===== config.mk =====
export PLATFORM = ihp-sg13g2
export DESIGN_NAME = dma_bus_master_flat
export DESIGN_NICKNAME = d
export VERILOG_FILES = /design/src/rtl/dma_bus_master_pkg.sv /design/src/rtl/dma_bus_master_if.sv /design/src/rtl/dma_bus_master_timeout_counter.sv /design/src/rtl/dma_bus_master.sv /design/src/flat_wrapper.sv
export SDC_FILE = /design/constraint.sdc
export NUM_CORES = 1
export LEC_CHECK = 0
export CELL_PAD_IN_SITES_DETAIL_PLACEMENT = 1
export CELL_PAD_IN_SITES_GLOBAL_PLACEMENT = 2
export CORE_ASPECT_RATIO = 1.5
export CORE_UTILIZATION = 43
export DETAILED_ROUTE_END_ITERATION = 7
export DONT_BUFFER_PORTS = 1
export GPL_ROUTABILITY_DRIVEN = 0
export PLACE_DENSITY = 0.94
export RECOVER_POWER = 100
export SYNTH_ARGS = -nofsm -noshare
export SYNTH_HDL_FRONTEND = slang
export SYNTH_SLANG_ARGS = --single-unit

===== constraint.sdc =====
create_clock -name clock -period 2.9 [get_ports clock]
set_clock_uncertainty 0.2 [all_clocks]
set_input_delay 0.145 -clock clock [delete_from_list [all_inputs] [get_ports clock]]
set_output_delay 0.145 -clock clock [all_outputs]
set_load 0.02 [all_outputs]

===== src/rtl/dma_bus_master_pkg.sv =====
// Shared encodings and field widths for the DMA single-word bus master.
package dma_pkg;

    localparam int ADDR_W  = 32;
    localparam int BE_W    = 4;
    localparam int BURST_W = 8;

    // Burst-size code for a single-beat transfer.
    localparam logic [BURST_W-1:0] BURST_SIZE_ONE_DEFAULT = 8'd0;

    // Bus master sequencing states.
    typedef enum logic [2:0] {
        S_IDLE   = 3'd0,
        S_REQ    = 3'd1,
        S_BEGIN  = 3'd2,
        S_RDWAIT = 3'd3,
        S_WRDATA = 3'd4,
        S_WREND  = 3'd5,
        S_ABORT  = 3'd6,
        S_DONE   = 3'd7
    } dma_state_e;

endpackage


===== src/rtl/dma_bus_master_if.sv =====
// Front-end command handshake and shared system bus signals of the DMA master.
// Handshake: the front end issues a one-cycle s_readReady/s_dataReady strobe,
// which is only taken while s_busy is low; completion is a one-cycle
// s_endTransaction pulse qualified by s_dataValid/s_error. On the bus side the
// master holds requestTransaction until done, beginTransactionOut marks the
// single begin cycle, and dataValidOut is held while the slave asserts busyIn.
interface dma_bus_master_if;
    import dma_pkg::*;

    // Front-end side
    logic                s_readReady;
    logic                s_dataReady;
    logic [BE_W-1:0]     s_byteEnable;
    logic [ADDR_W-1:0]   s_address;
    logic [ADDR_W-1:0]   s_writeData;
    logic                s_busy;
    logic                s_endTransaction;
    logic                s_dataValid;
    logic [ADDR_W-1:0]   s_readData;
    logic                s_error;

    // System bus side
    logic                requestTransaction;
    logic                transactionGranted;
    logic                beginTransactionOut;
    logic [ADDR_W-1:0]   addressDataOut;
    logic [BE_W-1:0]     byteEnablesOut;
    logic                readNotWriteOut;
    logic [BURST_W-1:0]  burstSizeOut;
    logic                dataValidOut;
    logic                endTransactionOut;
    logic                busyIn;
    logic [ADDR_W-1:0]   addressDataIn;
    logic                dataValidIn;
    logic                endTransactionIn;
    logic                busErrorIn;

    // View of the DMA master itself.
    modport master (
        input  s_readReady, s_dataReady, s_byteEnable, s_address, s_writeData,
        output s_busy, s_endTransaction, s_dataValid, s_readData, s_error,
        output requestTransaction, beginTransactionOut, addressDataOut,
               byteEnablesOut, readNotWriteOut, burstSizeOut, dataValidOut,
               endTransactionOut,
        input  transactionGranted, busyIn, addressDataIn, dataValidIn,
               endTransactionIn, busErrorIn
    );

    // View of the environment: front end, arbiter and slave combined.
    modport slave (
        output s_readReady, s_dataReady, s_byteEnable, s_address, s_writeData,
        input  s_busy, s_endTransaction, s_dataValid, s_readData, s_error,
        input  requestTransaction, beginTransactionOut, addressDataOut,
               byteEnablesOut, readNotWriteOut, burstSizeOut, dataValidOut,
               endTransactionOut,
        output transactionGranted, busyIn, addressDataIn, dataValidIn,
               endTransactionIn, busErrorIn
    );

endinterface


===== src/rtl/dma_bus_master_timeout_counter.sv =====
// Watchdog counter: counts enabled cycles since the last clear and flags the
// cycle in which the TIMEOUT_CYCLES-th waiting cycle is reached.
module dma_timeout_counter #(
    parameter int TIMEOUT_CYCLES = 255
) (
    input  logic clock,
    input  logic reset,
    input  logic clear,
    input  logic enable,
    output logic expired
);

    localparam logic [15:0] LAST_COUNT = 16'(TIMEOUT_CYCLES - 1);

    logic [15:0] count;

    // Expiry is flagged during the last allowed waiting cycle so the FSM
    // leaves after exactly TIMEOUT_CYCLES cycles of waiting.
    assign expired = enable && (count == LAST_COUNT);

    // Cycle counter; holds at the limit, cleared on reset or explicit clear.
    always_ff @(posedge clock) begin
        if (reset || clear) begin
            count <= '0;
        end else if (enable && !expired) begin
            count <= count + 16'd1;
        end
    end

endmodule


===== src/rtl/dma_bus_master.sv =====
// Single-word DMA bus master: takes one read/write command from the custom
// instruction front end, arbitrates for the system bus, runs one single-beat
// transaction and reports completion, with a watchdog against silent slaves.
module dma_bus_master
    import dma_pkg::*;
#(
    parameter int                 TIMEOUT_CYCLES = 255,
    parameter logic [BURST_W-1:0] BURST_SIZE_ONE = BURST_SIZE_ONE_DEFAULT
) (
    input  logic              clock,
    input  logic              reset,
    dma_bus_master_if.master  bus,
    output dma_state_e        state_dbg
);

    dma_state_e state, state_n;

    logic [ADDR_W-1:0] cmd_addr;
    logic [BE_W-1:0]   cmd_be;
    logic [ADDR_W-1:0] cmd_data;
    logic              cmd_rnw;
    logic [ADDR_W-1:0] rd_data;
    logic              got_data;
    logic              err_flag;

    logic accept;
    logic accept_rnw;
    logic capture;
    logic set_err;
    logic tmo_clear;
    logic tmo_en;
    logic tmo_expired;

    assign state_dbg = state;

    dma_timeout_counter #(
        .TIMEOUT_CYCLES(TIMEOUT_CYCLES)
    ) u_timeout (
        .clock   (clock),
        .reset   (reset),
        .clear   (tmo_clear),
        .enable  (tmo_en),
        .expired (tmo_expired)
    );

    // State register; reset abandons any transaction without end pulses.
    always_ff @(posedge clock) begin
        if (reset) begin
            state <= S_IDLE;
        end else begin
            state <= state_n;
        end
    end

    // Command latch, read data capture and sticky error flag.
    always_ff @(posedge clock) begin
        if (reset) begin
            cmd_addr <= '0;
            cmd_be   <= '0;
            cmd_data <= '0;
            cmd_rnw  <= 1'b0;
            rd_data  <= '0;
            got_data <= 1'b0;
            err_flag <= 1'b0;
        end else if (accept) begin
            cmd_addr <= bus.s_address;
            cmd_be   <= bus.s_byteEnable;
            cmd_data <= bus.s_writeData;
            cmd_rnw  <= accept_rnw;
            rd_data  <= '0;
            got_data <= 1'b0;
            err_flag <= 1'b0;
        end else begin
            if (capture) begin
                rd_data  <= bus.addressDataIn;
                got_data <= 1'b1;
            end
            if (set_err) begin
                err_flag <= 1'b1;
            end
        end
    end

    // Next-state logic and Moore outputs for both bus and front end.
    always_comb begin
        state_n    = state;
        accept     = 1'b0;
        accept_rnw = 1'b0;
        capture    = 1'b0;
        set_err    = 1'b0;
        tmo_clear  = 1'b0;
        tmo_en     = 1'b0;

        bus.s_busy              = 1'b1;
        bus.s_endTransaction    = 1'b0;
        bus.s_dataValid         = 1'b0;
        bus.s_readData          = '0;
        bus.s_error             = 1'b0;
        bus.requestTransaction  = 1'b0;
        bus.beginTransactionOut = 1'b0;
        bus.addressDataOut      = '0;
        bus.byteEnablesOut      = '0;
        bus.readNotWriteOut     = 1'b0;
        bus.burstSizeOut        = '0;
        bus.dataValidOut        = 1'b0;
        bus.endTransactionOut   = 1'b0;

        unique case (state)
            S_IDLE: begin
                bus.s_busy = 1'b0;
                // A read wins when both strobes arrive together.
                if (bus.s_readReady || bus.s_dataReady) begin
                    accept     = 1'b1;
                    accept_rnw = bus.s_readReady;
                    state_n    = S_REQ;
                end
            end
            S_REQ: begin
                bus.requestTransaction = 1'b1;
                if (bus.transactionGranted) begin
                    state_n = S_BEGIN;
                end
            end
            S_BEGIN: begin
                bus.requestTransaction  = 1'b1;
                bus.beginTransactionOut = 1'b1;
                bus.addressDataOut      = cmd_addr;
                bus.byteEnablesOut      = cmd_be;
                bus.readNotWriteOut     = cmd_rnw;
                bus.burstSizeOut        = BURST_SIZE_ONE;
                tmo_clear               = 1'b1;
                state_n                 = cmd_rnw ? S_RDWAIT : S_WRDATA;
            end
            S_RDWAIT: begin
                bus.requestTransaction = 1'b1;
                tmo_en                 = 1'b1;
                capture                = bus.dataValidIn;
                // Slave responses take precedence over the watchdog.
                if (bus.busErrorIn) begin
                    set_err = 1'b1;
                    state_n = S_DONE;
                end else if (bus.endTransactionIn) begin
                    set_err = !(bus.dataValidIn || got_data);
                    state_n = S_DONE;
                end else if (tmo_expired) begin
                    state_n = S_ABORT;
                end
            end
            S_WRDATA: begin
                bus.requestTransaction = 1'b1;
                bus.dataValidOut       = 1'b1;
                bus.addressDataOut     = cmd_data;
                tmo_en                 = 1'b1;
                if (bus.busErrorIn) begin
                    set_err = 1'b1;
                    state_n = S_DONE;
                end else if (!bus.busyIn) begin
                    state_n = S_WREND;
                end else if (tmo_expired) begin
                    state_n = S_ABORT;
                end
            end
            S_WREND: begin
                bus.requestTransaction = 1'b1;
                bus.endTransactionOut  = 1'b1;
                state_n                = S_DONE;
            end
            S_ABORT: begin
                bus.requestTransaction = 1'b1;
                bus.endTransactionOut  = 1'b1;
                set_err                = 1'b1;
                state_n                = S_DONE;
            end
            S_DONE: begin
                bus.s_endTransaction = 1'b1;
                bus.s_error          = err_flag;
                if (cmd_rnw && !err_flag) begin
                    bus.s_dataValid = 1'b1;
                    bus.s_readData  = rd_data;
                end
                state_n = S_IDLE;
            end
            default: begin
                state_n = S_IDLE;
            end
        endcase
    end

endmodule


===== src/flat_wrapper.sv =====
// flat-port wrapper written by rule: the top's interface ports become plain ports
module dma_bus_master_flat import dma_pkg::*;
#(
    parameter int                 TIMEOUT_CYCLES = 255,
    parameter logic [BURST_W-1:0] BURST_SIZE_ONE = BURST_SIZE_ONE_DEFAULT
)
  (clock, reset, state_dbg, bus_s_readReady, bus_s_dataReady, bus_s_byteEnable, bus_s_address, bus_s_writeData, bus_s_busy, bus_s_endTransaction, bus_s_dataValid, bus_s_readData, bus_s_error, bus_requestTransaction, bus_beginTransactionOut, bus_addressDataOut, bus_byteEnablesOut, bus_readNotWriteOut, bus_burstSizeOut, bus_dataValidOut, bus_endTransactionOut, bus_transactionGranted, bus_busyIn, bus_addressDataIn, bus_dataValidIn, bus_endTransactionIn, bus_busErrorIn);
  dma_bus_master_if bus_i ();
  input  logic clock;
  input  logic reset;
  output dma_state_e state_dbg;
  input wire logic [$bits(bus_i.s_readReady)-1:0] bus_s_readReady;
  input wire logic [$bits(bus_i.s_dataReady)-1:0] bus_s_dataReady;
  input wire logic [$bits(bus_i.s_byteEnable)-1:0] bus_s_byteEnable;
  input wire logic [$bits(bus_i.s_address)-1:0] bus_s_address;
  input wire logic [$bits(bus_i.s_writeData)-1:0] bus_s_writeData;
  output wire logic [$bits(bus_i.s_busy)-1:0] bus_s_busy;
  output wire logic [$bits(bus_i.s_endTransaction)-1:0] bus_s_endTransaction;
  output wire logic [$bits(bus_i.s_dataValid)-1:0] bus_s_dataValid;
  output wire logic [$bits(bus_i.s_readData)-1:0] bus_s_readData;
  output wire logic [$bits(bus_i.s_error)-1:0] bus_s_error;
  output wire logic [$bits(bus_i.requestTransaction)-1:0] bus_requestTransaction;
  output wire logic [$bits(bus_i.beginTransactionOut)-1:0] bus_beginTransactionOut;
  output wire logic [$bits(bus_i.addressDataOut)-1:0] bus_addressDataOut;
  output wire logic [$bits(bus_i.byteEnablesOut)-1:0] bus_byteEnablesOut;
  output wire logic [$bits(bus_i.readNotWriteOut)-1:0] bus_readNotWriteOut;
  output wire logic [$bits(bus_i.burstSizeOut)-1:0] bus_burstSizeOut;
  output wire logic [$bits(bus_i.dataValidOut)-1:0] bus_dataValidOut;
  output wire logic [$bits(bus_i.endTransactionOut)-1:0] bus_endTransactionOut;
  input wire logic [$bits(bus_i.transactionGranted)-1:0] bus_transactionGranted;
  input wire logic [$bits(bus_i.busyIn)-1:0] bus_busyIn;
  input wire logic [$bits(bus_i.addressDataIn)-1:0] bus_addressDataIn;
  input wire logic [$bits(bus_i.dataValidIn)-1:0] bus_dataValidIn;
  input wire logic [$bits(bus_i.endTransactionIn)-1:0] bus_endTransactionIn;
  input wire logic [$bits(bus_i.busErrorIn)-1:0] bus_busErrorIn;
  assign bus_i.s_readReady = bus_s_readReady;
  assign bus_i.s_dataReady = bus_s_dataReady;
  assign bus_i.s_byteEnable = bus_s_byteEnable;
  assign bus_i.s_address = bus_s_address;
  assign bus_i.s_writeData = bus_s_writeData;
  assign bus_s_busy = bus_i.s_busy;
  assign bus_s_endTransaction = bus_i.s_endTransaction;
  assign bus_s_dataValid = bus_i.s_dataValid;
  assign bus_s_readData = bus_i.s_readData;
  assign bus_s_error = bus_i.s_error;
  assign bus_requestTransaction = bus_i.requestTransaction;
  assign bus_beginTransactionOut = bus_i.beginTransactionOut;
  assign bus_addressDataOut = bus_i.addressDataOut;
  assign bus_byteEnablesOut = bus_i.byteEnablesOut;
  assign bus_readNotWriteOut = bus_i.readNotWriteOut;
  assign bus_burstSizeOut = bus_i.burstSizeOut;
  assign bus_dataValidOut = bus_i.dataValidOut;
  assign bus_endTransactionOut = bus_i.endTransactionOut;
  assign bus_i.transactionGranted = bus_transactionGranted;
  assign bus_i.busyIn = bus_busyIn;
  assign bus_i.addressDataIn = bus_addressDataIn;
  assign bus_i.dataValidIn = bus_dataValidIn;
  assign bus_i.endTransactionIn = bus_endTransactionIn;
  assign bus_i.busErrorIn = bus_busErrorIn;
  dma_bus_master #(.TIMEOUT_CYCLES(TIMEOUT_CYCLES), .BURST_SIZE_ONE(BURST_SIZE_ONE)) u_core (.clock(clock), .reset(reset), .bus(bus_i), .state_dbg(state_dbg));
endmodule

==> impl_results.html, run 1 <==
<table>
<tr><th>Metric</th><th>Value</th></tr>
<tr><th colspan="2">Status</th></tr>
<tr><td>Outcome</td><td>complete, but fails checks</td></tr>
<tr><td>Violations in the final reports</td><td>max-fanout violations</td></tr>
<tr><th colspan="2">STA</th></tr>
<tr><td>Final-report max-slew violation count</td><td>0</td></tr>
<tr><td>Worst hold slack across all endpoints</td><td>19.4 ps</td></tr>
<tr><td>Worst-case headroom to the max-slew limit</td><td>roughly four fifths</td></tr>
<tr><td>Max Freq</td><td>between 0.3 and 0.4 GHz</td></tr>
<tr><td>Final period util</td><td>86.6%</td></tr>
<tr><td>Pins over their fanout limit</td><td>1</td></tr>
<tr><td>Slew at the pin closest to its max-slew limit</td><td>approximately 540 ps</td></tr>
<tr><td>Final setup viols</td><td>0</td></tr>
<tr><td>Setup repair after global routing missed its margin</td><td>no</td></tr>
<tr><td>Final sum of negative setup slack</td><td>0 ps</td></tr>
<tr><td>Final hold violation count</td><td>0</td></tr>
<tr><td>Crit path time final</td><td>roughly 2500 ps</td></tr>
<tr><th colspan="2">Drt</th></tr>
<tr><td>Wire length per cell after detailed routing</td><td>around 33 um</td></tr>
<tr><td>Drt total wl</td><td>34200 um</td></tr>
<tr><td>1st-pass router iterations</td><td>4</td></tr>
<tr><td>Via density per instance</td><td>between 5 and 6</td></tr>
<tr><td>Detailed-route via count</td><td>roughly 6200</td></tr>
<tr><td>Initial detailed-routing violation count</td><td>approximately 350</td></tr>
<tr><td>ANT nets after route</td><td>0</td></tr>
<tr><td>Number of remaining DRC errors</td><td>0</td></tr>
<tr><th colspan="2">Die</th></tr>
<tr><td>Number of tap instances</td><td>0</td></tr>
<tr><td>Overall die height</td><td>238 um</td></tr>
<tr><td>I/O pin cnt</td><td>roughly 200</td></tr>
<tr><td>Width of the chip</td><td>170 um</td></tr>
<tr><td>Core Box Area</td><td>approximately 27000 um2</td></tr>
<tr><td>Floorplan die area</td><td>between 40000 and 50000 um2</td></tr>
<tr><td>Cell Rows</td><td>53</td></tr>
<tr><td>Starting Density</td><td>approximately 44%</td></tr>
<tr><th colspan="2">Power and ir drop</th></tr>
<tr><td>PwrDens</td><td>approximately 340 nW/um2</td></tr>
<tr><td>Worst IR Drop VDD</td><td>roughly 13 mV</td></tr>
<tr><td>Static leakage</td><td>0.705 uW</td></tr>
<tr><th colspan="2">Placed design</th></tr>
<tr><td># port buffers</td><td>0</td></tr>
<tr><td>Dpl hpwl</td><td>about 22000 um</td></tr>
<tr><th colspan="2">Clock network</th></tr>
<tr><td>TritonCTS clock tree</td><td>done</td></tr>
<tr><td>Clock buffer count from CTS</td><td>between 40 and 50</td></tr>
<tr><td>Depth of the CTS H-tree</td><td>5</td></tr>
<tr><td>Post-cts gate resize count</td><td>0</td></tr>
<tr><td>Clock latency reported for the late side of the worst-skew pair</td><td>370 ps</td></tr>
<tr><td>Worst-path clk slew</td><td>~30 ps</td></tr>
<tr><td>Buffer depth of the longest clock path</td><td>3</td></tr>
<tr><td>Sink Count</td><td>between 100 and 150</td></tr>
<tr><td>Clock tree root driver cell</td><td>sg13g2_buf_8</td></tr>
<tr><th colspan="2">Synth</th></tr>
<tr><td>Number of synthesized register bits</td><td>between 100 and 150</td></tr>
<tr><td>Unique cell type count in the Yosys netlist</td><td>36</td></tr>
<tr><td>Synth Area per Inst</td><td>~16 um2</td></tr>
<tr><td>Cells after Synth</td><td>approximately 740</td></tr>
<tr><td>Cell type with the highest aggregate area in the netlist</td><td>sg13g2_dfrbpq_1</td></tr>
<tr><td>Top-area cell type share of the netlist area</td><td>about half</td></tr>
<tr><td>Cells taking the most area after synthesis</td><td>sg13g2_dfrbpq_1 (51%), sg13g2_nand2_1 (12%), sg13g2_a21oi_1 (6.8%), sg13g2_and2_1 (3.9%), sg13g2_a22oi_1 (3.3%)</td></tr>
<tr><td>Summed instance area of the synthesized netlist</td><td>roughly 12000 um2</td></tr>
<tr><td>Main synth FF type</td><td>sg13g2_dfrbpq_1</td></tr>
<tr><td>Share of synthesized area occupied by flip-flops and latches</td><td>about half</td></tr>
<tr><td>Yosys warnings</td><td>1</td></tr>
<tr><th colspan="2">Critical path</th></tr>
<tr><td>Startpoint type of the worst setup path</td><td>register</td></tr>
<tr><td>Required time of the worst setup path</td><td>roughly 2600 ps</td></tr>
<tr><td>WS Path Type</td><td>reg -&gt; out</td></tr>
<tr><td>Setup slack of the worst register-to-register path</td><td>480 ps</td></tr>
<tr><td>Arrival time at the worst endpoint</td><td>2170 ps</td></tr>
<tr><td>Number of cell instances on the worst register-to-register path</td><td>7</td></tr>
<tr><td>Startpoint of the worst-slack reg-to-reg timing path</td><td>u_core.state_dbg[0]</td></tr>
<tr><td>Worst R2R End</td><td>u_core.rd_data[27]</td></tr>
<tr><td>Crit end category</td><td>output pin</td></tr>
<tr><td>Crit path max fanout</td><td>8</td></tr>
<tr><th colspan="2">Global route</th></tr>
<tr><td>Global-route congestion overflow total</td><td>0</td></tr>
<tr><td>Global-route wire length before repair</td><td>~50000 um</td></tr>
<tr><td>Maximum number of pins on one net before global-route repair</td><td>76</td></tr>
<tr><td>Vias in the first global route</td><td>approximately 6400</td></tr>
<tr><td>Global routing usage summed across all routing layers</td><td>about 11%</td></tr>
<tr><td>Initial antenna violation count</td><td>0</td></tr>
<tr><th colspan="2">Worst hold path</th></tr>
<tr><td>Path type of the worst min-delay path</td><td>in -&gt; reg</td></tr>
<tr><td>Hold path startpoint</td><td>bus_s_dataReady</td></tr>
<tr><td>Depth of the worst hold-timing path</td><td>4</td></tr>
<tr><td>Endpoint with the worst hold slack</td><td>u_core.cmd_addr[26]</td></tr>
<tr><th colspan="2">Final layout</th></tr>
<tr><td>Layout overhead on the synthesized area</td><td>33.3%</td></tr>
<tr><td>Fraction of layout cells with a size suffix above 1</td><td>7.98%</td></tr>
<tr><td>Nets</td><td>roughly 1200</td></tr>
<tr><td>Diodes inserted</td><td>0</td></tr>
<tr><th colspan="2">Flow run</th></tr>
<tr><td>Number of max-cap violations</td><td>0</td></tr>
</table>
[worst max-delay path, cell delays in order, from the launching register on]
cell,delay [ps]
sg13g2_dfrbpq_1,270
sg13g2_buf_1,180
sg13g2_nor2b_1,130
sg13g2_buf_1,200
sg13g2_and2_1,250
sg13g2_buf_1,260
sg13g2_buf_1,270
sg13g2_a22oi_1,110
sg13g2_inv_1,130
[power breakdown]
part	internal, uW	switching, uW
sequential	2430	52.5
combinational	197	313
clock	1640	679
[how the worst max path moves through the flow]
| stage | from | to | slack (ps) | cells after the start |
|---|---|---|---|---|
| finish | u_core.state_dbg[2] | bus_addressDataOut[0] | 390 | 8 |
| global route | u_core.state_dbg[2] | bus_addressDataOut[6] | 220 | 8 |
| CTS | reset | u_core.rd_data[27] | 100 | 6 |
| detailed placement | u_core.state_dbg[2] | u_core.u_timeout.count[14] | 870 | 8 |
| global placement | u_core.state_dbg[2] | bus_s_readData[2] | 970 | 7 |
| floorplan | u_core.state_dbg[2] | bus_s_readData[22] | 1470 | 7 |
[kinds of logic after synthesis]
logic type,synth area share [%]
and+or+nand+nor,23.5
DFF,50.5
AOI/OAI and AO/OA,14.0
xor gates and xnor gates,0.245
buffers and inverters,10.1
other,0.123
muxes,1.53
[flip-flops by register name, indices dropped and copies added, names as in the netlist]
register,count
u_core.cmd_addr,32
u_core.cmd_data,32
u_core.rd_data,32
u_core.u_timeout.count,16
u_core.cmd_be,4
u_core.state_dbg,3
u_core.cmd_rnw,1
u_core.err_flag,1
u_core.got_data,1
[repair_timing]
item | in CTS | in global routing
endpoints found under the hold margin | 115 | 0
hold buffers | 120 | 0
setup buffers | 0 | 0
[per-stage QoR]
step	power [uW]	utilization (%)	setup WS, ps	instance area (um2)	instances
finish	5310	58.4	388	15800	1052
global route	5470	58.4	216	15800	1052
detailed placement	2870	45.3	867	12200	864
global placement	2840	45.3	971	12200	864
CTS	5290	58.2	104	15700	1039
floorplan	2870	-	1470	12800	871
[final cells by class]
class,count,area (um2)
Fill cell,1765,11200
Sequential cell,122,5980
Multi-Input combinational cell,509,4600
Timing Repair Buffer,193,2490
Clock buffer,49,1500
Tie cell,130,943
Inverter,43,234
Clock inverter,6,32.7
[layout by cell type (no fill, tap or decap), types with 5 or more instances in the layout]
| cell type | count |
|---|---|
| sg13g2_nand2_1 | 192 |
| sg13g2_dfrbpq_1 | 122 |
| sg13g2_tiehi | 122 |
| sg13g2_dlygate4sd3_1 | 120 |
| sg13g2_a21oi_1 | 93 |
| sg13g2_buf_1 | 73 |
| sg13g2_and2_1 | 51 |
| sg13g2_inv_1 | 49 |
| sg13g2_a22oi_1 | 36 |
| sg13g2_buf_8 | 33 |
| sg13g2_nor2_1 | 24 |
| sg13g2_nand2_2 | 17 |
| sg13g2_a21oi_2 | 17 |
| sg13g2_buf_16 | 16 |
| sg13g2_o21ai_1 | 11 |
| sg13g2_nor3_1 | 10 |
| sg13g2_mux2_1 | 10 |
| sg13g2_nor2b_1 | 9 |
| sg13g2_tielo | 8 |
| sg13g2_nor4_1 | 6 |
| sg13g2_nand4_1 | 5 |
[synth_stat cells, types with 2 or more instances]
library cell and number:
sg13g2_a21oi_1 89, sg13g2_a21oi_2 21, sg13g2_a221oi_1 3, sg13g2_a22oi_1 36, sg13g2_and2_1 51, sg13g2_and3_1 2
sg13g2_buf_1 19, sg13g2_buf_16 4, sg13g2_buf_2 20, sg13g2_buf_4 12, sg13g2_buf_8 12, sg13g2_dfrbpq_1 122
sg13g2_inv_1 43, sg13g2_mux2_1 10, sg13g2_nand2_1 189, sg13g2_nand2_2 20, sg13g2_nand2b_1 4, sg13g2_nand3_1 4
sg13g2_nand4_1 5, sg13g2_nor2_1 23, sg13g2_nor2b_1 7, sg13g2_nor2b_2 2, sg13g2_nor3_1 9, sg13g2_nor4_1 6
sg13g2_o21ai_1 11, sg13g2_or2_1 4, sg13g2_or3_1 4, sg13g2_or4_1 2, sg13g2_xnor2_1 2
[routing by layer]
metal	global-route usage, %	wire [um]	vias up
Metal1	-	-	3014
Metal2	29.5	18900	3047
Metal3	15.2	14100	161
Metal4	0.597	1250	0
Metal5	0	0	-
(Power assumes the default switching activity.)
==> run 2: changes to the inputs <==
- SETUP_SLACK_MARGIN: default -> 0.4
==> run 2 against run 1 <==
  * The run still ends with max-fanout violations unresolved
  * Register-to-register slack gained 80 ps
  * Sequential share of layout area about the same
  * Total power is essentially flat
  * Critical path depth down 1
  * Routed wire length is 0.13% higher
  * Final area is essentially flat
  * Clock power is essentially flat
  * Utilization shrank 0.054 points
  * Global-route usage hardly changed
  * Count of clock-buffer cells in the layout did not move
  * Via count hardly changed
  * First-iteration DRC count increased by 14%
==> impl_results.html, run 2 (synthesized netlist as in run 1, its figures left out) <==
<table>
<tr><th>Metric</th><th>Value</th></tr>
<tr><th colspan="2">Placed design</th></tr>
<tr><td># port buffers</td><td>0</td></tr>
<tr><td>Dpl ws</td><td>867 ps</td></tr>
<tr><td>Dpl hpwl</td><td>around 22000 um</td></tr>
<tr><th colspan="2">Clock network</th></tr>
<tr><td>Depth of the CTS H-tree</td><td>5</td></tr>
<tr><td>Buffer depth of the longest clock path</td><td>3</td></tr>
<tr><td>Worst-path clk slew</td><td>20 ps</td></tr>
<tr><td>Clock tree root driver cell</td><td>sg13g2_buf_8</td></tr>
<tr><td>Clock buffer count from CTS</td><td>49</td></tr>
<tr><td>Sink Count</td><td>roughly 120</td></tr>
<tr><td>Clock latency reported for the late side of the worst-skew pair</td><td>around 370 ps</td></tr>
<tr><td>TritonCTS clock tree</td><td>done</td></tr>
<tr><th colspan="2">STA</th></tr>
<tr><td>Max Freq</td><td>around 0.40 GHz</td></tr>
<tr><td>Fin worst setup slack</td><td>428 ps</td></tr>
<tr><td>Final hold violation count</td><td>0</td></tr>
<tr><td>Setup repair after global routing missed its margin</td><td>no</td></tr>
<tr><td>Final period util</td><td>a little under nine tenths</td></tr>
<tr><td>Slew at the pin closest to its max-slew limit</td><td>around 560 ps</td></tr>
<tr><td>Final sum of negative setup slack</td><td>0 ps</td></tr>
<tr><td>Pins over their fanout limit</td><td>1</td></tr>
<tr><td>Crit path time final</td><td>between 2000 and 2500 ps</td></tr>
<tr><td>Final-report max-slew violation count</td><td>0</td></tr>
<tr><td>Worst-case headroom to the max-slew limit</td><td>between 70 and 80%</td></tr>
<tr><td>Final setup viols</td><td>0</td></tr>
<tr><th colspan="2">Status</th></tr>
<tr><td>Violations in the final reports</td><td>max-fanout violations</td></tr>
<tr><td>Outcome</td><td>complete, but fails checks</td></tr>
<tr><th colspan="2">Die</th></tr>
<tr><td>Width of the chip</td><td>around 170 um</td></tr>
<tr><td>Number of tap instances</td><td>0</td></tr>
<tr><td>Floorplan die area</td><td>approximately 41000 um2</td></tr>
<tr><td>Cell Rows</td><td>53</td></tr>
<tr><td>Overall die height</td><td>~240 um</td></tr>
<tr><td>Starting Density</td><td>a little over two fifths</td></tr>
<tr><td>Core Box Area</td><td>roughly 27000 um2</td></tr>
<tr><td>I/O pin cnt</td><td>just under 200</td></tr>
<tr><th colspan="2">Final layout</th></tr>
<tr><td>Registers with the most flip-flops</td><td>u_core.cmd_addr x32, u_core.cmd_data x32, u_core.rd_data x32</td></tr>
<tr><td>Number of filler cells placed in the layout</td><td>between 1500 and 2000</td></tr>
<tr><td>Layout overhead on the synthesized area</td><td>33.2%</td></tr>
<tr><td>Diodes inserted</td><td>0</td></tr>
<tr><td>Most common library cell in the layout ignoring fill and taps</td><td>sg13g2_nand2_1</td></tr>
<tr><td>Fraction of layout cells with a size suffix above 1</td><td>8.09%</td></tr>
<tr><td>Commonest non-fill, non-tap cells in the layout</td><td>sg13g2_nand2_1 (192), sg13g2_dfrbpq_1 (122), sg13g2_tiehi (122)</td></tr>
<tr><td>Finished Core Util</td><td>between 50% and 60%</td></tr>
<tr><td>Nets</td><td>around 1200</td></tr>
<tr><th colspan="2">Critical path</th></tr>
<tr><td>Kind of cell adding the most delay to the critical path</td><td>buffers and inverters</td></tr>
<tr><td>Crit path max fanout</td><td>8</td></tr>
<tr><td>Number of cell instances on the worst register-to-register path</td><td>8</td></tr>
<tr><td>WS Path Type</td><td>reg -&gt; out</td></tr>
<tr><td>Required time of the worst setup path</td><td>2560 ps</td></tr>
<tr><td>Cell mode on critical path</td><td>sg13g2_buf_1</td></tr>
<tr><td>Launching element of the worst setup path</td><td>u_core.state_dbg[2]</td></tr>
<tr><td>Instance count on the critical path</td><td>7</td></tr>
<tr><td>Startpoint type of the worst setup path</td><td>register</td></tr>
<tr><td>Cell chain of the critical path</td><td>buf_1 -&gt; and3_1 -&gt; and2_1 -&gt; buf_1 -&gt; buf_1 -&gt; buf_1 -&gt; and2_1</td></tr>
<tr><td>Crit end category</td><td>output pin</td></tr>
<tr><td>Arrival time at the worst endpoint</td><td>around 2100 ps</td></tr>
<tr><td>Startpoint of the worst-slack reg-to-reg timing path</td><td>u_core.state_dbg[0]</td></tr>
<tr><td>Number of buffers and inverters on the critical path</td><td>4</td></tr>
<tr><td>Slowest-stage cell, CP</td><td>sg13g2_dfrbpq_1</td></tr>
<tr><td>Worst R2R End</td><td>u_core.cmd_data[22]</td></tr>
<tr><td>Destination of the critical timing path</td><td>bus_s_readData[18]</td></tr>
<tr><td>Largest stage delay on the critical path</td><td>approximately 310 ps</td></tr>
<tr><td>Setup slack of the worst register-to-register path</td><td>about 560 ps</td></tr>
<tr><th colspan="2">Drt</th></tr>
<tr><td>Wire length per cell after detailed routing</td><td>32.6 um</td></tr>
<tr><td>Amount of wire on Metal4 after detailed routing</td><td>around 1300 um</td></tr>
<tr><td>Detailed-route via count</td><td>between 6000 and 7000</td></tr>
<tr><td>ANT nets after route</td><td>0</td></tr>
<tr><td>1st-pass router iterations</td><td>4</td></tr>
<tr><td>Length of routed wiring on Metal2</td><td>approximately 19000 um</td></tr>
<tr><td>Drt total wl</td><td>between 30000 and 40000 um</td></tr>
<tr><td>Metal3 routed wirelength</td><td>between 10000 and 15000 um</td></tr>
<tr><td>Number of remaining DRC errors</td><td>0</td></tr>
<tr><td>Via density per instance</td><td>5.92</td></tr>
<tr><td>Highest layer used for signal routing</td><td>Metal4</td></tr>
<tr><td>Initial detailed-routing violation count</td><td>402</td></tr>
<tr><th colspan="2">Global route</th></tr>
<tr><td>Initial antenna violation count</td><td>0</td></tr>
<tr><td>Vias in the first global route</td><td>6378</td></tr>
<tr><td>Global-route congestion overflow total</td><td>0</td></tr>
<tr><td>Global-route wire length before repair</td><td>~50000 um</td></tr>
<tr><td>Maximum number of pins on one net before global-route repair</td><td>76</td></tr>
<tr><td>Global routing usage summed across all routing layers</td><td>between 10% and 20%</td></tr>
<tr><th colspan="2">Power and ir drop</th></tr>
<tr><td>Worst IR Drop VDD</td><td>approximately 13 mV</td></tr>
<tr><td>PwrDens</td><td>between 300 and 400 nW/um2</td></tr>
<tr><td>Static leakage</td><td>approximately 0.7 uW</td></tr>
<tr><th colspan="2">Flow run</th></tr>
<tr><td>Number of max-cap violations</td><td>0</td></tr>
<tr><th colspan="2">Worst hold path</th></tr>
<tr><td>Path type of the worst min-delay path</td><td>in -&gt; reg</td></tr>
</table>
## run 2: changes by cell type in the layout (fill, tap and decap cells not counted)
| cell | delta |
|---|---|
| sg13g2_buf_1 | -1 |
| sg13g2_dlygate4sd3_1 | -1 |
| sg13g2_buf_2 | +1 |
## run 2: layer usage
layer   GRT usage (%)  vias up
Metal2           29.6     3018
Metal3           15.4      191
Metal4          0.478        0
Metal5              0        -
Metal1              -     3011
## run 2: repair_timing
action / 4_1_cts / 5_1_grt
resized for setup: 0 / 3
setup endpoints to repair: 0 / 15
setup buffers: 0 / 0
hold endpoints to repair: 115 / 0
hold buffers: 119 / 0
## run 2: area by class of cell
| cell class | count | area (um2) | share of cell area (%) |
|---|---|---|---|
| repair buffers | 192 | 2470 | 15.7 |
| tie cells | 130 | 943 | 5.98 |
| flip-flops and latches | 122 | 5980 | 37.9 |
| clock inverters | 6 | 32.7 | 0.207 |
| multi-input cells | 509 | 4600 | 29.2 |
| inverters | 43 | 234 | 1.48 |
| clock buffers | 49 | 1500 | 9.54 |
## run 2: report_power, final
part | internal (uW) | switching [uW] | total, uW
logic | 198 | 313 | 511
clock network | 1640 | 677 | 2320
registers | 2430 | 52.8 | 2480
## run 2: how the worst min path moves through the flow
| stage | from | to | slack (ps) | depth (start not counted) |
|---|---|---|---|---|
| 2_1_floorplan | bus_s_writeData[10] | u_core.cmd_data[10] | 40 | 2 |
| 4_1_cts | bus_dataValidIn | u_core.rd_data[17] | 3 | 4 |
| 3_3_place_gp | reset | u_core.cmd_data[24] | 30 | 1 |
| 3_5_place_dp | reset | u_core.cmd_data[22] | 20 | 1 |
| 5_1_grt | bus_s_writeData[22] | u_core.cmd_data[22] | 40 | 3 |
| 6_report | bus_s_dataReady | u_core.cmd_data[25] | 30 | 4 |
## run 2: stage by stage
| step | hold WS [ps] | area, um2 | total power, uW | std cells |
|---|---|---|---|---|
| CTS | 2.81 | 15700 | 5290 | 1038 |
| finish | 26.5 | 15800 | 5310 | 1051 |
| floorplan | 44.2 | 12800 | 2870 | 871 |
| detailed placement | 24.8 | 12200 | 2870 | 864 |
| global route | 41.0 | 15800 | 5470 | 1051 |
| global placement | 25.2 | 12200 | 2840 | 864 |
## run 2: worst register-to-register path, delay by kind of cell, from the launching register on
| kind | cells | stage delay (ps) |
|---|---|---|
| buffers and inverters | 4 | 860 |
| AND/OR/NAND/NOR | 3 | 820 |
| flip-flops | 1 | 270 |
| AO/OA/AOI/OAI | 1 | 60 |
==> run 3: changes to the inputs <==
==> constraint.sdc (replaced) <==
create_clock -name clock -period 2.9 [get_ports clock]
set_clock_uncertainty 0.2 [all_clocks]
set_input_delay 0.435 -clock clock [delete_from_list [all_inputs] [get_ports clock]]
set_output_delay 0.435 -clock clock [all_outputs]
set_load 0.02 [all_outputs]
==> run 3 against run 2 <==
  * The flow still finishes with violations (max-fanout violations)
  * Non-clock buffer count is 17 lower
  * Hold slack got worse by 5.4 ps
  * Total power down 0.22%
  * Routed wire length down 5.0%
  * Cell count down 1.6%
  * First-iteration DRC count down 9.7%
  * Global-route usage decreased by 0.30 points
  * Count of clock-buffer cells in the layout is the same
  * Fmax fell by 3.8%
  * Critical path type unchanged
  * Critical endpoint is now bus_addressDataOut[23]
  * Largest cell class unchanged
  * Largest power group unchanged
  * Highest routed layer unchanged
==> impl_results.html, run 3 (synthesized netlist as in run 1, its figures left out) <==
<table>
<tr><th>Metric</th><th>Value</th></tr>
<tr><th colspan="2">Drt</th></tr>
<tr><td>Number of remaining DRC errors</td><td>0</td></tr>
<tr><td>ANT nets after route</td><td>0</td></tr>
<tr><td>Initial detailed-routing violation count</td><td>roughly 360</td></tr>
<tr><td>Wire length per cell after detailed routing</td><td>31.5 um</td></tr>
<tr><td>1st-pass router iterations</td><td>4</td></tr>
<tr><td>Drt total wl</td><td>32500 um</td></tr>
<tr><td>Detailed-route via count</td><td>6001</td></tr>
<tr><td>Via density per instance</td><td>just under 6</td></tr>
<tr><th colspan="2">Critical path</th></tr>
<tr><td>Number of cell instances on the worst register-to-register path</td><td>8</td></tr>
<tr><td>Crit path max fanout</td><td>8</td></tr>
<tr><td>Cell chain of the critical path</td><td>buf_1 -&gt; or2_1 -&gt; nor2_2 -&gt; buf_1 -&gt; buf_1 -&gt; buf_1 -&gt; a22oi_1 -&gt; inv_1</td></tr>
<tr><td>Crit end category</td><td>output pin</td></tr>
<tr><td>Slowest-stage cell, CP</td><td>sg13g2_buf_1</td></tr>
<tr><td>Startpoint of the worst-slack reg-to-reg timing path</td><td>u_core.state_dbg[0]</td></tr>
<tr><td>Worst R2R End</td><td>u_core.cmd_data[29]</td></tr>
<tr><td>WS Path Type</td><td>reg -&gt; out</td></tr>
<tr><td>Number of buffers and inverters on the critical path</td><td>5</td></tr>
<tr><td>Cell mode on critical path</td><td>sg13g2_buf_1</td></tr>
<tr><td>Arrival time at the worst endpoint</td><td>roughly 1900 ps</td></tr>
<tr><td>Largest stage delay on the critical path</td><td>290 ps</td></tr>
<tr><td>Startpoint type of the worst setup path</td><td>register</td></tr>
<tr><td>Setup slack of the worst register-to-register path</td><td>around 400 ps</td></tr>
<tr><td>Required time of the worst setup path</td><td>2270 ps</td></tr>
<tr><td>Kind of cell adding the most delay to the critical path</td><td>buffers and inverters</td></tr>
<tr><th colspan="2">STA</th></tr>
<tr><td>Final setup viols</td><td>0</td></tr>
<tr><td>Fin worst setup slack</td><td>between 300 and 400 ps</td></tr>
<tr><td>Setup repair after global routing missed its margin</td><td>no</td></tr>
<tr><td>Final-report max-slew violation count</td><td>0</td></tr>
<tr><td>Pins over their fanout limit</td><td>1</td></tr>
<tr><td>Final hold violation count</td><td>0</td></tr>
<tr><td>Slew at the pin closest to its max-slew limit</td><td>489 ps</td></tr>
<tr><td>Crit path time final</td><td>around 2600 ps</td></tr>
<tr><td>Final period util</td><td>approximately 89%</td></tr>
<tr><td>Worst-case headroom to the max-slew limit</td><td>80.5%</td></tr>
<tr><td>Worst hold slack across all endpoints</td><td>around 21 ps</td></tr>
<tr><td>Final sum of negative setup slack</td><td>0 ps</td></tr>
<tr><td>Max Freq</td><td>between 0.3 and 0.4 GHz</td></tr>
<tr><th colspan="2">Die</th></tr>
<tr><td>Core Box Area</td><td>between 20000 and 30000 um2</td></tr>
<tr><td>Overall die height</td><td>between 200 and 250 um</td></tr>
<tr><td>Cell Rows</td><td>between 50 and 60</td></tr>
<tr><td>Floorplan die area</td><td>40600 um2</td></tr>
<tr><td>I/O pin cnt</td><td>197</td></tr>
<tr><td>Starting Density</td><td>a little over two fifths</td></tr>
<tr><td>Width of the chip</td><td>roughly 170 um</td></tr>
<tr><td>Number of tap instances</td><td>0</td></tr>
<tr><th colspan="2">Final layout</th></tr>
<tr><td>Area taken by multi-input logic gates</td><td>4590 um2</td></tr>
<tr><td>Nets</td><td>approximately 1100</td></tr>
<tr><td>Layout overhead on the synthesized area</td><td>31.0%</td></tr>
<tr><td>Number of filler cells placed in the layout</td><td>approximately 1800</td></tr>
<tr><td>Registers with the most flip-flops</td><td>u_core.cmd_addr x32, u_core.cmd_data x32, u_core.rd_data x32</td></tr>
<tr><td>Commonest non-fill, non-tap cells in the layout</td><td>sg13g2_nand2_1 (197), sg13g2_dfrbpq_1 (122), sg13g2_tiehi (122)</td></tr>
<tr><td>Register cell area after layout</td><td>5980 um2</td></tr>
<tr><td>Finished Core Util</td><td>a little under three fifths</td></tr>
<tr><td>Most common library cell in the layout ignoring fill and taps</td><td>sg13g2_nand2_1</td></tr>
<tr><td>Diodes inserted</td><td>0</td></tr>
<tr><td>Fraction of layout cells with a size suffix above 1</td><td>8.22%</td></tr>
<tr><th colspan="2">Worst hold path</th></tr>
<tr><td>Path type of the worst min-delay path</td><td>in -&gt; reg</td></tr>
<tr><td>Endpoint with the worst hold slack</td><td>u_core.cmd_addr[22]</td></tr>
<tr><td>Hold path startpoint</td><td>bus_s_address[22]</td></tr>
<tr><td>Depth of the worst hold-timing path</td><td>2</td></tr>
<tr><th colspan="2">Global route</th></tr>
<tr><td>Initial antenna violation count</td><td>0</td></tr>
<tr><td>Global-route congestion overflow total</td><td>0</td></tr>
<tr><td>Vias in the first global route</td><td>6315</td></tr>
<tr><td>Maximum number of pins on one net before global-route repair</td><td>70</td></tr>
<tr><td>Global routing usage summed across all routing layers</td><td>between 10 and 15%</td></tr>
<tr><td>Global-route wire length before repair</td><td>48700 um</td></tr>
<tr><th colspan="2">Placed design</th></tr>
<tr><td>Dpl ws</td><td>~700 ps</td></tr>
<tr><td># port buffers</td><td>0</td></tr>
<tr><td>Dpl hpwl</td><td>around 21000 um</td></tr>
<tr><th colspan="2">Flow run</th></tr>
<tr><td>Number of max-cap violations</td><td>0</td></tr>
<tr><th colspan="2">Status</th></tr>
<tr><td>Violations in the final reports</td><td>max-fanout violations</td></tr>
<tr><td>Outcome</td><td>complete, but fails checks</td></tr>
<tr><th colspan="2">Clock network</th></tr>
<tr><td>Buffer depth of the longest clock path</td><td>3</td></tr>
<tr><td>Clock tree root driver cell</td><td>sg13g2_buf_8</td></tr>
<tr><td>Sink Count</td><td>122</td></tr>
<tr><td>Clock latency reported for the late side of the worst-skew pair</td><td>370 ps</td></tr>
<tr><td>Clock buffer count from CTS</td><td>between 40 and 50</td></tr>
<tr><td>Worst-path clk slew</td><td>roughly 20 ps</td></tr>
<tr><td>TritonCTS clock tree</td><td>done</td></tr>
<tr><td>Depth of the CTS H-tree</td><td>5</td></tr>
<tr><th colspan="2">Power and ir drop</th></tr>
<tr><td>Worst IR Drop VDD</td><td>~6 mV</td></tr>
<tr><td>Tot Pwr</td><td>5300 uW</td></tr>
<tr><td>PwrDens</td><td>342 nW/um2</td></tr>
<tr><td>Static leakage</td><td>0.728 uW</td></tr>
</table>
[run 3: changes by cell type in the layout (fill, tap and decap cells not counted), sizes merged]
cell and delta:
buf -1, dlygate4sd3 -16
[run 3: per-stage QoR]
step,area [um2],std cells
floorplan,12800,871
global placement,12200,862
detailed placement,12200,862
CTS,15400,1018
global route,15500,1034
finish,15500,1034
[run 3: where the power goes]
group | internal [uW] | switching [uW] | total, uW
registers | 2430 | 49.4 | 2480
clock network | 1640 | 692 | 2330
logic | 183 | 302 | 486
total | 4250 | 1040 | 5300
[run 3: worst reg2reg max path, stage by stage, from the launching register on]
cell and delay (ps):
sg13g2_dfrbpq_1 250, sg13g2_buf_1 160, sg13g2_nor3_1 420, sg13g2_nor2b_1 340, sg13g2_buf_1 220, sg13g2_buf_1 230, sg13g2_nand2_1 90, sg13g2_a21oi_1 80
sg13g2_dlygate4sd3_1 390
[run 3: worst max-delay path by stage]
stage                         from                      to  slack (ps)  depth (start not counted)
2_1_floorplan  u_core.state_dbg[2]      bus_s_readData[22]        1180                          7
3_3_place_gp   u_core.state_dbg[1]   bus_addressDataOut[0]         760                          7
3_5_place_dp   u_core.state_dbg[1]   bus_addressDataOut[0]         700                          7
4_1_cts        u_core.state_dbg[2]      bus_s_readData[13]         430                          6
5_1_grt        u_core.state_dbg[1]  bus_addressDataOut[23]         200                          8
6_report       u_core.state_dbg[1]  bus_addressDataOut[23]         330                          8
[run 3: cell type report]
cell class	instances	share of cell area, %
repair buffers	175	14.3
inverters	43	1.51
tie cells	130	6.09
clock inverters	6	0.211
clock buffers	49	9.71
flip-flops and latches	122	38.6
multi-input cells	509	29.6
[run 3: per-layer routing]
layer / GRT usage [%] / routed length [um] / vias to the layer above
Metal5: 0 / 0 / -
Metal4: 0 / 838 / 0
Metal3: 15.6 / 13700 / 149
Metal2: 28.5 / 18100 / 2877
Metal1: - / - / 2975
[run 3: what timing repair did]
item	4_1_cts	5_1_grt
gates resized for setup	5	6
pin swaps	0	1
hold buffers	101	2
setup endpoints to repair	21	21
endpoints found under the hold margin	102	2
setup buffers	0	4
